==> config.mk <==
export PLATFORM = ihp-sg13g2
export DESIGN_NAME = debug_dma_host_seq
export DESIGN_NICKNAME = d
export VERILOG_FILES = /design/src/rtl/debug_dma_host_seq.sv
export SDC_FILE = /design/constraint.sdc
export NUM_CORES = 1
export LEC_CHECK = 0
export BUFFER_PORTS_ARGS = -buffer_cell sg13g2_buf_4
export CAP_MARGIN = 20
export CORE_ASPECT_RATIO = 0.9
export CORE_MARGIN = 20
export CORE_UTILIZATION = 30
export CTS_CLUSTER_SIZE = 6
export DETAILED_ROUTE_END_ITERATION = 8
export HOLD_SLACK_MARGIN = 0.05
export PLACE_DENSITY_LB_ADDON = 0.12
export SETUP_SLACK_MARGIN = 0.3
export SLEW_MARGIN = 20
export SYNTH_ARGS = -nofsm -noshare
export SYNTH_HDL_FRONTEND = slang
export SYNTH_SLANG_ARGS = --single-unit
==> constraint.sdc <==
create_clock -name gclk -period 11.3 [get_ports gclk]
set_input_delay 3.39 -clock gclk [delete_from_list [all_inputs] [get_ports gclk]]
set_output_delay 3.39 -clock gclk [all_outputs]
set_load 0.03 [all_outputs]
==> src/rtl/debug_dma_host_seq.sv <==
// Host-side sequencer for the debug DMA engine: programs one DMA command, waits for
// that thread's completion, and optionally streams the write-buffer result to the host.
//
// state     | meaning
// ----------+-------------------------------------------------
// IDLE      | ready for a host request
// WR_ADDR   | strobe address/tid into the command interface
// WR_CTRL   | strobe buf_addr/count/op into the command interface
// WAIT_DONE | wait for dma_done from the latched thread
// DRAIN     | read count+1 buffer words and stream them to tx
`timescale 1ns/1ps
module debug_dma_host_seq #(
    parameter int NTHREADIDMSB = 5,
    parameter int DMABUFMSB    = 9
) (
    input  logic                    gclk,
    input  logic                    rst,
    input  logic                    req_valid,
    output logic                    req_ready,
    input  logic [NTHREADIDMSB:0]   req_tid,
    input  logic [29:0]             req_addr,
    input  logic [DMABUFMSB:0]      req_buf_addr,
    input  logic [DMABUFMSB:0]      req_count,
    input  logic                    req_rd,
    output logic [NTHREADIDMSB:0]   cmd_tid,
    output logic [29:0]             cmd_addr,
    output logic                    cmd_addr_parity,
    output logic                    cmd_addr_we,
    output logic [DMABUFMSB:0]      cmd_buf_addr,
    output logic [DMABUFMSB:0]      cmd_count,
    output logic                    cmd_op,
    output logic                    cmd_ctrl_parity,
    output logic                    cmd_ctrl_we,
    input  logic                    dma_done,
    input  logic [NTHREADIDMSB:0]   dma_done_tid,
    output logic [DMABUFMSB:0]      wb_addr,
    output logic                    wb_we,
    input  logic [31:0]             wb_data,
    input  logic                    wb_parity,
    output logic                    tx_valid,
    input  logic                    tx_ready,
    output logic [31:0]             tx_data,
    output logic                    tx_last,
    output logic                    perr,
    output logic                    busy
);

    localparam int CW = DMABUFMSB + 2;

    typedef enum logic [2:0] {IDLE, WR_ADDR, WR_CTRL, WAIT_DONE, DRAIN} state_t;

    state_t                  state_q, state_d;
    logic [NTHREADIDMSB:0]   tid_q;
    logic [29:0]             addr_q;
    logic [DMABUFMSB:0]      buf_q;
    logic [DMABUFMSB:0]      count_q;
    logic                    rd_q;
    logic                    op_q;
    logic                    perr_q;
    logic [DMABUFMSB:0]      rd_ptr_q;
    logic [CW-1:0]           rd_left_q;
    logic [CW-1:0]           tx_left_q;
    logic                    rd_pend_q;
    logic [31:0]             fifo_q [2];
    logic                    fifo_wr_q;
    logic                    fifo_rd_q;
    logic [1:0]              fifo_occ_q;

    logic accept, done_hit, in_drain, issue, pop, push, fifo_pop, last_pop;

    assign accept   = (state_q == IDLE) && req_valid;
    assign done_hit = (state_q == WAIT_DONE) && dma_done && (dma_done_tid == tid_q);
    assign in_drain = (state_q == DRAIN);
    // Reads in flight count against FIFO space so a stalled tx never overflows it.
    assign issue    = in_drain && (rd_left_q != '0) && ((fifo_occ_q + {1'b0, rd_pend_q}) < 2'd2);
    assign tx_valid = in_drain && ((fifo_occ_q != 2'd0) || rd_pend_q);
    assign pop      = tx_valid && tx_ready;
    // A returning word bypasses the FIFO when it is empty and taken immediately.
    assign push     = rd_pend_q && !((fifo_occ_q == 2'd0) && pop);
    assign fifo_pop = pop && (fifo_occ_q != 2'd0);
    assign last_pop = pop && (tx_left_q == CW'(1));

    assign tx_data  = !tx_valid ? 32'h0 :
                      (fifo_occ_q != 2'd0) ? fifo_q[fifo_rd_q] : wb_data;
    assign tx_last  = tx_valid && (tx_left_q == CW'(1));

    assign cmd_tid         = tid_q;
    assign cmd_addr        = addr_q;
    assign cmd_addr_parity = ^addr_q;
    assign cmd_buf_addr    = buf_q;
    assign cmd_count       = count_q;
    assign cmd_op          = op_q;
    assign cmd_ctrl_parity = ^{buf_q, count_q, op_q};
    assign wb_addr         = rd_ptr_q;
    assign wb_we           = 1'b0;
    assign perr            = perr_q;
    assign busy            = !req_ready;

    always_ff @(posedge gclk or posedge rst) begin
        if (rst) state_q <= IDLE;
        else     state_q <= state_d;
    end

    always_comb begin
        state_d     = state_q;
        req_ready   = 1'b0;
        cmd_addr_we = 1'b0;
        cmd_ctrl_we = 1'b0;
        case (state_q)
            IDLE: begin
                req_ready = 1'b1;
                if (req_valid) state_d = WR_ADDR;
            end
            WR_ADDR: begin
                cmd_addr_we = 1'b1;
                state_d     = WR_CTRL;
            end
            WR_CTRL: begin
                cmd_ctrl_we = 1'b1;
                state_d     = WAIT_DONE;
            end
            WAIT_DONE: begin
                if (done_hit) state_d = rd_q ? DRAIN : IDLE;
            end
            DRAIN: begin
                if (last_pop) state_d = IDLE;
            end
            default: state_d = IDLE;
        endcase
    end

    always_ff @(posedge gclk or posedge rst) begin
        if (rst) begin
            tid_q      <= '0;
            addr_q     <= '0;
            buf_q      <= '0;
            count_q    <= '0;
            rd_q       <= 1'b0;
            op_q       <= 1'b0;
            perr_q     <= 1'b0;
            rd_ptr_q   <= '0;
            rd_left_q  <= '0;
            tx_left_q  <= '0;
            rd_pend_q  <= 1'b0;
            fifo_q[0]  <= '0;
            fifo_q[1]  <= '0;
            fifo_wr_q  <= 1'b0;
            fifo_rd_q  <= 1'b0;
            fifo_occ_q <= 2'd0;
        end else begin
            if (accept) begin
                tid_q   <= req_tid;
                addr_q  <= req_addr;
                buf_q   <= req_buf_addr;
                count_q <= req_count;
                rd_q    <= req_rd;
                op_q    <= 1'b1;
                perr_q  <= 1'b0;
            end else if (rd_pend_q && ((^wb_data) != wb_parity)) begin
                perr_q <= 1'b1;
            end

            if (done_hit) begin
                rd_ptr_q  <= buf_q;
                rd_left_q <= {1'b0, count_q} + CW'(1);
                tx_left_q <= {1'b0, count_q} + CW'(1);
            end else begin
                if (issue) begin
                    rd_ptr_q  <= rd_ptr_q + (DMABUFMSB+1)'(1);
                    rd_left_q <= rd_left_q - CW'(1);
                end
                if (pop) tx_left_q <= tx_left_q - CW'(1);
            end

            rd_pend_q <= issue;

            if (push) begin
                fifo_q[fifo_wr_q] <= wb_data;
                fifo_wr_q         <= ~fifo_wr_q;
            end
            if (fifo_pop) fifo_rd_q <= ~fifo_rd_q;
            case ({push, fifo_pop})
                2'b10:   fifo_occ_q <= fifo_occ_q + 2'd1;
                2'b01:   fifo_occ_q <= fifo_occ_q - 2'd1;
                default: fifo_occ_q <= fifo_occ_q;
            endcase
        end
    end

endmodule

==> results.py, run 1 <==
metrics = {
    "clocking": {
        "ctsResizeCount": 0,
        "cts_made_buffers": 49,
        "cts_hold_buf": 0,
        "clock-sinks": 163,
        "clk_pin_slew_ns": 0.03,
        "cts_tree": "built",
        "clk_path_buf_depth": 3,
        "htreeDepth": 5,
        "post_cts.repair.setup_buffers": 0,
        "worstSkewPairLatency_ns": 0.37,
        "cts-root-buf": "buf_8",
    },
    "status": {
        "status": "complete, but fails checks",
        "violations": "max-fanout violations",
    },
    "routing": {
        "via_count": 6070,
        "drtIter0Drc": 157,
        "drc_errors": 0,
        "wl_metal3_um": 16600,
        "wl_metal2_um": 17000,
        "wl_um": 33700,
        "metal4WireLength_um": 39,
        "wl_per_cell_um": 32.1,
        "routed_via_density": 5.78,
        "drt_pass1_iterations": 4,
        "ant_nets": 0,
    },
    "floorplan": {
        "die_y_um": 255,
        "io_pins": 210,
        "die_w_um": 279,
        "dieArea_um2": 71300,
        "tap_cells": 0,
        "core-area_um2": 50500,
        "start_util_pct": 30.6,
        "rows": 56,
    },
    "logic_synthesis": {
        "yosys_warnings": 1,
        "syn_area_per_cell_um2": 20.1,
        "synth_top_cell_area_share_pct": 51.7,
        "synth_area_leaders": "dfrbpq_1 (52%), mux2_1 (18%), xnor2_1 (8.3%), nand2_1 (3.7%), a21oi_1 (3.6%)",
        "yosysSeqAreaShare_pct": 51.7,
        "synth_flop_cell": "dfrbpq_1",
        "syn_nets": 870,
        "ys_ff_latch": 163,
        "syn_area_um2": 15400,
        "yosysUniqueCellTypes": 34,
        "synth_top_area_cell": "dfrbpq_1",
        "yosysMostFrequentCell": "dfrbpq_1",
        "synthCells": 769,
        "yosys-top-cells-count": "dfrbpq_1 (163), mux2_1 (155), xnor2_1 (88)",
    },
    "timing": {
        "fmax_mhz": 140,
        "layout_min_cycle_time_ns": 7.15,
        "skew_ns": 0.00522,
        "slew_violations": 0,
        "fin_setup_tns_ns": 0,
        "timing.final.crit_share_pct": 63.3,
        "relSlewSlack_pct": 75.1,
        "setup_violations": 0,
        "worstMarginPinSlew_ns": 0.624,
        "hold_viol": 0,
        "drv_fanout": 1,
        "rsz0062_at_grt": "false",
    },
    "run": {
        "cap_violations": 0,
    },
    "power_and_ir_drop": {
        "power_density_nw_per_um2": 75.6,
        "p_leak_nw": 2060,
        "vdd_drop_max_mv": 1.55,
    },
    "global_route": {
        "overflow": 0,
        "grt_max_degree": 17,
        "grt_pass1_vias": 6826,
        "grt_antenna_before_repair": 0,
        "grt_pass1_wl_um": 51000,
        "gr-usage-all-layers_pct": 6.24,
    },
    "place": {
        "hpwl_um": 26600,
        "io_buffers": 208,
        "globalplace.congestion": 0.522,
        "place_area_um2": 18400,
    },
    "final_layout": {
        "design_area_um2": 19900,
        "drive_gt1_share_pct": 25.2,
        "diodes": 0,
        "layout.nets": 1150,
        "area_growth_pct": 29.1,
    },
    "critical_path": {
        "worstSetupPathType": "primary input to output pin",
        "crit-reg2reg-launch": "rd_pend_q$_DFF_PP0_",
        "crit_start": "wb_data[25]",
        "path_max_fanout": 4,
        "crit_arrival_ns": 3.76,
        "start_kind": "primary input",
        "crit_required_ns": 7.91,
        "end_kind": "output pin",
    },
    "hold_path": {
        "min_path_type": "flop to flop",
        "min-delay-start": "cmd_op$_DFFE_PP0P_",
    },
}
[registers in the layout, indices dropped and copies added, names as in the netlist]
register and flops:
fifo_q 64, cmd_op 1, state_q 3, fifo_wr_q 1, cmd_addr 30, rd_q 1
cmd_count 10, wb_addr 10, fifo_rd_q 1, rd_pend_q 1, cmd_buf_addr 10, cmd_tid 6
tx_left_q 11, perr 1, rd_left_q 11, fifo_occ_q 2
[cells by family (layout without fill, tap and decap cells)]
group           Yosys count  in the layout  share of synthesized area [%]
mux                     155            155                           18.2
other cells               1              1                         0.0470
buf+inv                  73            354                           4.45
flops                   163            163                           51.7
compound gates           85             85                           5.24
simple gates            181            181                           9.93
xor+xnor                111            111                           10.4
[power breakdown]
group	switching, mW	total [mW]	internal [mW]
registers	0.00984	0.810	0.800
clock network	0.196	0.618	0.420
logic	0.0372	0.0792	0.0418
total	0.243	1.51	1.26
[worst max-delay path, stage by stage]
cell	delay (ns)
buf_4	0.08
nand2_1	0.05
a21oi_1	0.10
buf_4	0.14
[per-stage QoR]
step	worst slack (ns)	hold WS [ns]	power [mW]	instances	util, %
3_5_place_dp	4.15	0.301	0.897	998	36.5
5_1_grt	4.10	0.322	1.56	1050	39.5
2_1_floorplan	4.26	0.282	0.862	769	-
6_report	4.15	0.305	1.51	1050	39.5
4_1_cts	4.14	0.311	1.52	1050	39.5
3_3_place_gp	4.15	0.301	0.897	998	36.5
[cell usage in the layout (no fill, tap or decap), drive strengths merged]
cell type  count
mux2         155
o21ai         15
nand3          9
inv           26
or4            1
or2            2
nand4          6
nor4           5
or3            1
nor3          21
dfrbpq       163
nor2          28
xor2          23
and3           1
nand3b         3
and2           6
xnor2         88
buf          328
a21o           2
and4           3
a21oi         61
tielo          1
nand2         79
nor2b          8
a221oi         5
nand2b         8
a22oi          2
[per-layer routing]
metal	track usage (%)	part of all wire (%)
Metal2	14.1	50
Metal3	11.1	49
Metal4	0	0.12
Metal5	0	0
[final timing paths]
kind                       slack (ns)  cells after the start                        to
max                              4.15                      4               tx_data[25]
min                              0.30                      1        cmd_op$_DFFE_PP0P_
max reg2reg                      9.09                      8    fifo_q[49]$_DFFE_PP0P_
min reg2reg                      0.30                      1        cmd_op$_DFFE_PP0P_
max in group asynchronous        6.63                      8    fifo_q[61]$_DFFE_PP0P_
min in group asynchronous        3.47                      3  cmd_addr[26]$_DFFE_PP0P_
[final cells by class]
class                      count  area [um2]
fill                        3073       30600
sequential                   163        7990
multi-input combinational    532        6770
timing repair buffer         279        3530
clock buffer                  49        1500
inverter                      23         129
clock inverter                 3        16.3
tie                            1        7.26
Note: power is estimated with default switching activity, not from simulation.
==> run 2, diff against run 1 <==
clock period = 6.3 ns   (was 11.3 ns; I/O delays follow)
==> run 2 against run 1 <==
- the flow still finishes with violations (max-fanout violations)
- hold slack improved by 0.0050 ns
- critical path depth unchanged
- flip-flop and latch count is the same
- wire length increased by 0.87%
- clock-buffer cell count unchanged
- setup slack worse by 2.0 ns
- die area unchanged
- total power increased by 79%
- via count is 1.1% higher
- design area unchanged
==> results.py, run 2 (same netlist as run 1, synthesis figures left out) <==
metrics = {
    "status": {
        "status": "complete, but fails checks",
        "violations": "max-fanout violations",
    },
    "routing": {
        "drtIter0Drc": 209,
        "wl_metal2_um": 16800,
        "drc_errors": 0,
        "routed_via_density": 5.84,
        "wl_metal3_um": 16900,
        "wl_per_cell_um": 32.3,
        "metal4WireLength_um": 175,
        "via_count": 6135,
        "wl_um": 34000,
        "drt_pass1_iterations": 4,
        "ant_nets": 0,
    },
    "timing": {
        "layout_min_cycle_time_ns": 4.14,
        "skew_ns": 0.00488,
        "rsz0062_at_grt": "false",
        "fin_setup_tns_ns": 0,
        "setup_violations": 0,
        "holdWs_ns": 0.310,
        "timing.final.crit_share_pct": 65.6,
        "drv_fanout": 1,
        "relSlewSlack_pct": 74.9,
        "slew_violations": 0,
        "hold_viol": 0,
        "worstMarginPinSlew_ns": 0.629,
        "fmax_mhz": 242,
    },
    "clocking": {
        "cts_hold_buf": 0,
        "clk_path_buf_depth": 3,
        "ctsResizeCount": 0,
        "post_cts.repair.setup_buffers": 0,
        "clk_pin_slew_ns": 0.03,
        "cts_made_buffers": 49,
        "htreeDepth": 5,
        "worstSkewPairLatency_ns": 0.37,
        "cts_tree": "built",
        "clock-sinks": 163,
        "cts-root-buf": "buf_8",
    },
    "floorplan": {
        "die_w_um": 279,
        "rows": 56,
        "dieArea_um2": 71300,
        "tap_cells": 0,
        "start_util_pct": 30.6,
        "io_pins": 210,
        "die_y_um": 255,
        "core-area_um2": 50500,
    },
    "critical_path": {
        "worstSetupPathType": "primary input to output pin",
        "crit_required_ns": 4.41,
        "path_common_cell": "buf_4",
        "path_max_fanout": 4,
        "cp_slowest_cell": "buf_4",
        "crit_path_cell_trace": "buf_4 -> nand2_1 -> a21oi_1 -> buf_4",
        "start_kind": "primary input",
        "max_stage_delay_ns": 0.13,
        "crit_arrival_ns": 2.25,
        "end_kind": "output pin",
    },
    "place": {
        "io_buffers": 208,
        "placed_cells": 998,
        "globalplace.congestion": 0.522,
        "hpwl_um": 26800,
        "place_area_um2": 18400,
    },
    "run": {
        "cap_violations": 0,
    },
    "global_route": {
        "grt_max_degree": 17,
        "grt_pass1_vias": 6789,
        "grt_pass1_wl_um": 51300,
        "grt_antenna_before_repair": 0,
        "gr-usage-all-layers_pct": 6.30,
        "overflow": 0,
    },
    "power_and_ir_drop": {
        "p_leak_nw": 2060,
        "vdd_drop_max_mv": 2.67,
        "power_density_nw_per_um2": 136,
        "power_mw": 2.71,
    },
    "hold_path": {
        "min_path_type": "flop to flop",
    },
    "final_layout": {
        "area_growth_pct": 29.1,
        "final-instance-count-excl-fill": 1050,
        "drive_gt1_share_pct": 25.2,
        "fillers": 3087,
        "design_area_um2": 19900,
        "layout.nets": 1150,
        "regMostFlops": "fifo_q",
        "largest_reg_flops": 64,
        "final_cell_mix": "buf_4 (208), dfrbpq_1 (163), mux2_1 (155)",
        "final_common_cell": "buf_4",
        "diodes": 0,
    },
}
run 2: cell counts in the layout (fill, tap and decap cells not counted):
Identical to the previous run, type by type.
run 2: cell type report:
class	instances	area (um2)	share of cell area, %
Clock inverter	3	16.3	0.0819
Timing Repair Buffer	279	3530	17.7
Clock buffer	49	1500	7.54
Sequential cell	163	7990	40.0
Inverter	23	129	0.646
Tie cell	1	7.26	0.0364
Multi-Input combinational cell	532	6770	33.9
run 2: layer usage:
layer	global-route usage (%)	vias up	part of all wire [%]
Metal3	11.3	30	50
Metal5	0	-	0
Metal1	-	3303	-
Metal2	14.1	2802	50
Metal4	0	0	0.52
run 2: critical path: cells and delay by family:
kind / cells / cell delay (ns)
buffers and inverters: 2 / 0.21
AND/OR/NAND/NOR: 1 / 0.05
AO/OA/AOI/OAI: 1 / 0.09
run 2: worst paths after layout:
path	start	endpoint	slack (ns)	cells after the start
worst min-delay path	cmd_op$_DFFE_PP0P_	cmd_op$_DFFE_PP0P_	0.31	1
worst min register to register	cmd_op$_DFFE_PP0P_	cmd_op$_DFFE_PP0P_	0.31	1
worst max-delay path	wb_data[25]	tx_data[25]	2.16	4
max in group asynchronous	rst	fifo_q[29]$_DFFE_PP0P_	3.26	7
worst max register to register	rd_pend_q$_DFF_PP0_	fifo_q[49]$_DFFE_PP0P_	4.06	8
min in group asynchronous	rst	cmd_addr[28]$_DFFE_PP0P_	1.85	2
run 2: stage by stage:
stage / setup WS [ns] / utilization [%]
floorplan: 1.43 / -
global placement: 2.15 / 36.5
detailed placement: 2.15 / 36.5
CTS: 2.15 / 39.5
global route: 2.11 / 39.5
finish: 2.16 / 39.5
run 2: power breakdown:
| group | total, mW | internal [mW] | switching (mW) |
|---|---|---|---|
| clock | 1.11 | 0.754 | 0.354 |
| sequential | 1.45 | 1.44 | 0.0179 |
| combinational | 0.142 | 0.0750 | 0.0665 |
==> run 3, diff against run 2 <==
clock period = 4.17 ns   (was 6.3 ns; I/O delays follow)
==> run 3 against run 2 <==
- the run still ends with max-fanout violations unresolved
- hold slack better by 0.0039 ns
- register-to-register slack worse by 1.9 ns
- die area unchanged
- final cell count unchanged
- global-route usage about the same
- non-clock buffer count unchanged
- first-iteration DRC count down 15%
- total power up 51%
- design area about the same
- clock power up 50%
- wire length about the same
- largest power group unchanged
==> results.py, run 3 (same netlist as run 1, synthesis figures left out) <==
metrics = {
    "critical_path": {
        "path_common_cell": "buf_1",
        "cp_slowest_cell": "nand2_1",
        "crit_arrival_ns": 1.90,
        "crit_required_ns": 2.92,
        "start_kind": "flop",
        "path_max_fanout": 8,
        "crit_buf_inv": 4,
        "crit_path_cell_trace": "nor2_2 -> and2_1 -> nand2_1 -> buf_1 -> buf_1 -> buf_1 -> a21oi_1 -> buf_4",
        "end_kind": "output pin",
        "critPathTopFamily": "buffers and inverters",
        "worstSetupPathType": "flop to output pin",
        "max_stage_delay_ns": 0.31,
    },
    "timing": {
        "fin_setup_tns_ns": 0,
        "holdWs_ns": 0.313,
        "relSlewSlack_pct": 83.8,
        "skew_ns": 0.00738,
        "worstMarginPinSlew_ns": 0.406,
        "rsz0062_at_grt": "false",
        "drv_fanout": 1,
        "timing.final.crit_share_pct": 75.5,
        "slew_violations": 0,
        "setup_violations": 0,
        "layout_min_cycle_time_ns": 3.15,
        "hold_viol": 0,
        "setup_slack_ns": 1.02,
        "fmax_mhz": 317,
    },
    "global_route": {
        "grt_antenna_before_repair": 0,
        "grt_max_degree": 17,
        "grt_pass1_wl_um": 51200,
        "overflow": 0,
        "grt_pass1_vias": 6847,
        "gr-usage-all-layers_pct": 6.28,
    },
    "routing": {
        "wl_per_cell_um": 32.3,
        "wl_metal2_um": 17200,
        "ant_nets": 0,
        "drt_pass1_iterations": 4,
        "metal4WireLength_um": 60,
        "wl_um": 34000,
        "drtIter0Drc": 177,
        "drc_errors": 0,
        "routed_via_density": 5.79,
        "via_count": 6082,
        "wl_metal3_um": 16700,
    },
    "clocking": {
        "clk_pin_slew_ns": 0.03,
        "clock-sinks": 163,
        "cts_tree": "built",
        "ctsResizeCount": 0,
        "cts_hold_buf": 0,
        "worstSkewPairLatency_ns": 0.37,
        "cts-root-buf": "buf_8",
        "clk_path_buf_depth": 3,
        "post_cts.repair.setup_buffers": 0,
        "cts_made_buffers": 49,
        "htreeDepth": 5,
    },
    "power_and_ir_drop": {
        "p_leak_nw": 2060,
        "vdd_drop_max_mv": 4.32,
        "power_mw": 4.08,
        "power_density_nw_per_um2": 205,
    },
    "place": {
        "globalplace.congestion": 0.523,
        "hpwl_um": 27200,
        "dp_slack_ns": 1.23,
        "io_buffers": 208,
    },
    "floorplan": {
        "dieArea_um2": 71300,
        "die_y_um": 255,
        "core-area_um2": 50500,
        "die_w_um": 279,
        "rows": 56,
        "io_pins": 210,
        "tap_cells": 0,
        "start_util_pct": 30.6,
    },
    "final_layout": {
        "layout.nets": 1150,
        "drive_gt1_share_pct": 25.4,
        "final_common_cell": "buf_4",
        "regMostFlops": "fifo_q",
        "final_cell_mix": "buf_4 (208), dfrbpq_1 (163), mux2_1 (155)",
        "largest_reg_flops": 64,
        "area_growth_pct": 29.1,
        "diodes": 0,
    },
    "status": {
        "status": "complete, but fails checks",
        "violations": "max-fanout violations",
    },
    "run": {
        "cap_violations": 0,
    },
    "hold_path": {
        "min_path_type": "flop to flop",
    },
}
-- run 3: metal layers --
| metal | part of all wire (%) | global-route usage [%] | vias to the layer above |
|---|---|---|---|
| Metal1 | - | - | 3299 |
| Metal2 | 51 | 14.1 | 2775 |
| Metal3 | 49 | 11.2 | 8 |
| Metal4 | 0.18 | 0 | 0 |
| Metal5 | 0 | 0 | - |
-- run 3: final cells by class --
class                   count  area, um2
clock buffers              49       1500
multi-input cells         532       6770
flip-flops and latches    163       7990
fillers                  3082      30600
repair buffers            279       3540
inverters                  23        131
tie cells                   1       7.26
clock inverters             3       16.3
-- run 3: through the flow --
step	util [%]	area [um2]	cells
finish	39.5	19900	1050
global route	39.5	19900	1050
CTS	39.5	19900	1050
detailed placement	36.5	18400	998
global placement	36.5	18400	998
floorplan	-	15400	769
-- run 3: worst paths after layout --
| path | endpoint | slack [ns] | startpoint | cells after the start |
|---|---|---|---|---|
| min | cmd_op$_DFFE_PP0P_ | 0.31 | cmd_op$_DFFE_PP0P_ | 1 |
| min in group asynchronous | cmd_tid[5]$_DFFE_PP0P_ | 1.15 | rst | 2 |
| max in group asynchronous | cmd_count[0]$_DFFE_PP0P_ | 2.08 | rst | 6 |
| max reg2reg | fifo_q[6]$_DFFE_PP0P_ | 2.20 | rd_pend_q$_DFF_PP0_ | 8 |
| max | tx_data[13] | 1.02 | state_q[0]$_DFFE_PP0P_ | 8 |
| min reg2reg | cmd_op$_DFFE_PP0P_ | 0.31 | cmd_op$_DFFE_PP0P_ | 1 |
-- run 3: report_power, final --
part | internal [mW] | total, mW | switching [mW]
Sequential | 2.17 | 2.20 | 0.0270
Combinational | 0.113 | 0.218 | 0.105
Clock | 1.14 | 1.67 | 0.525
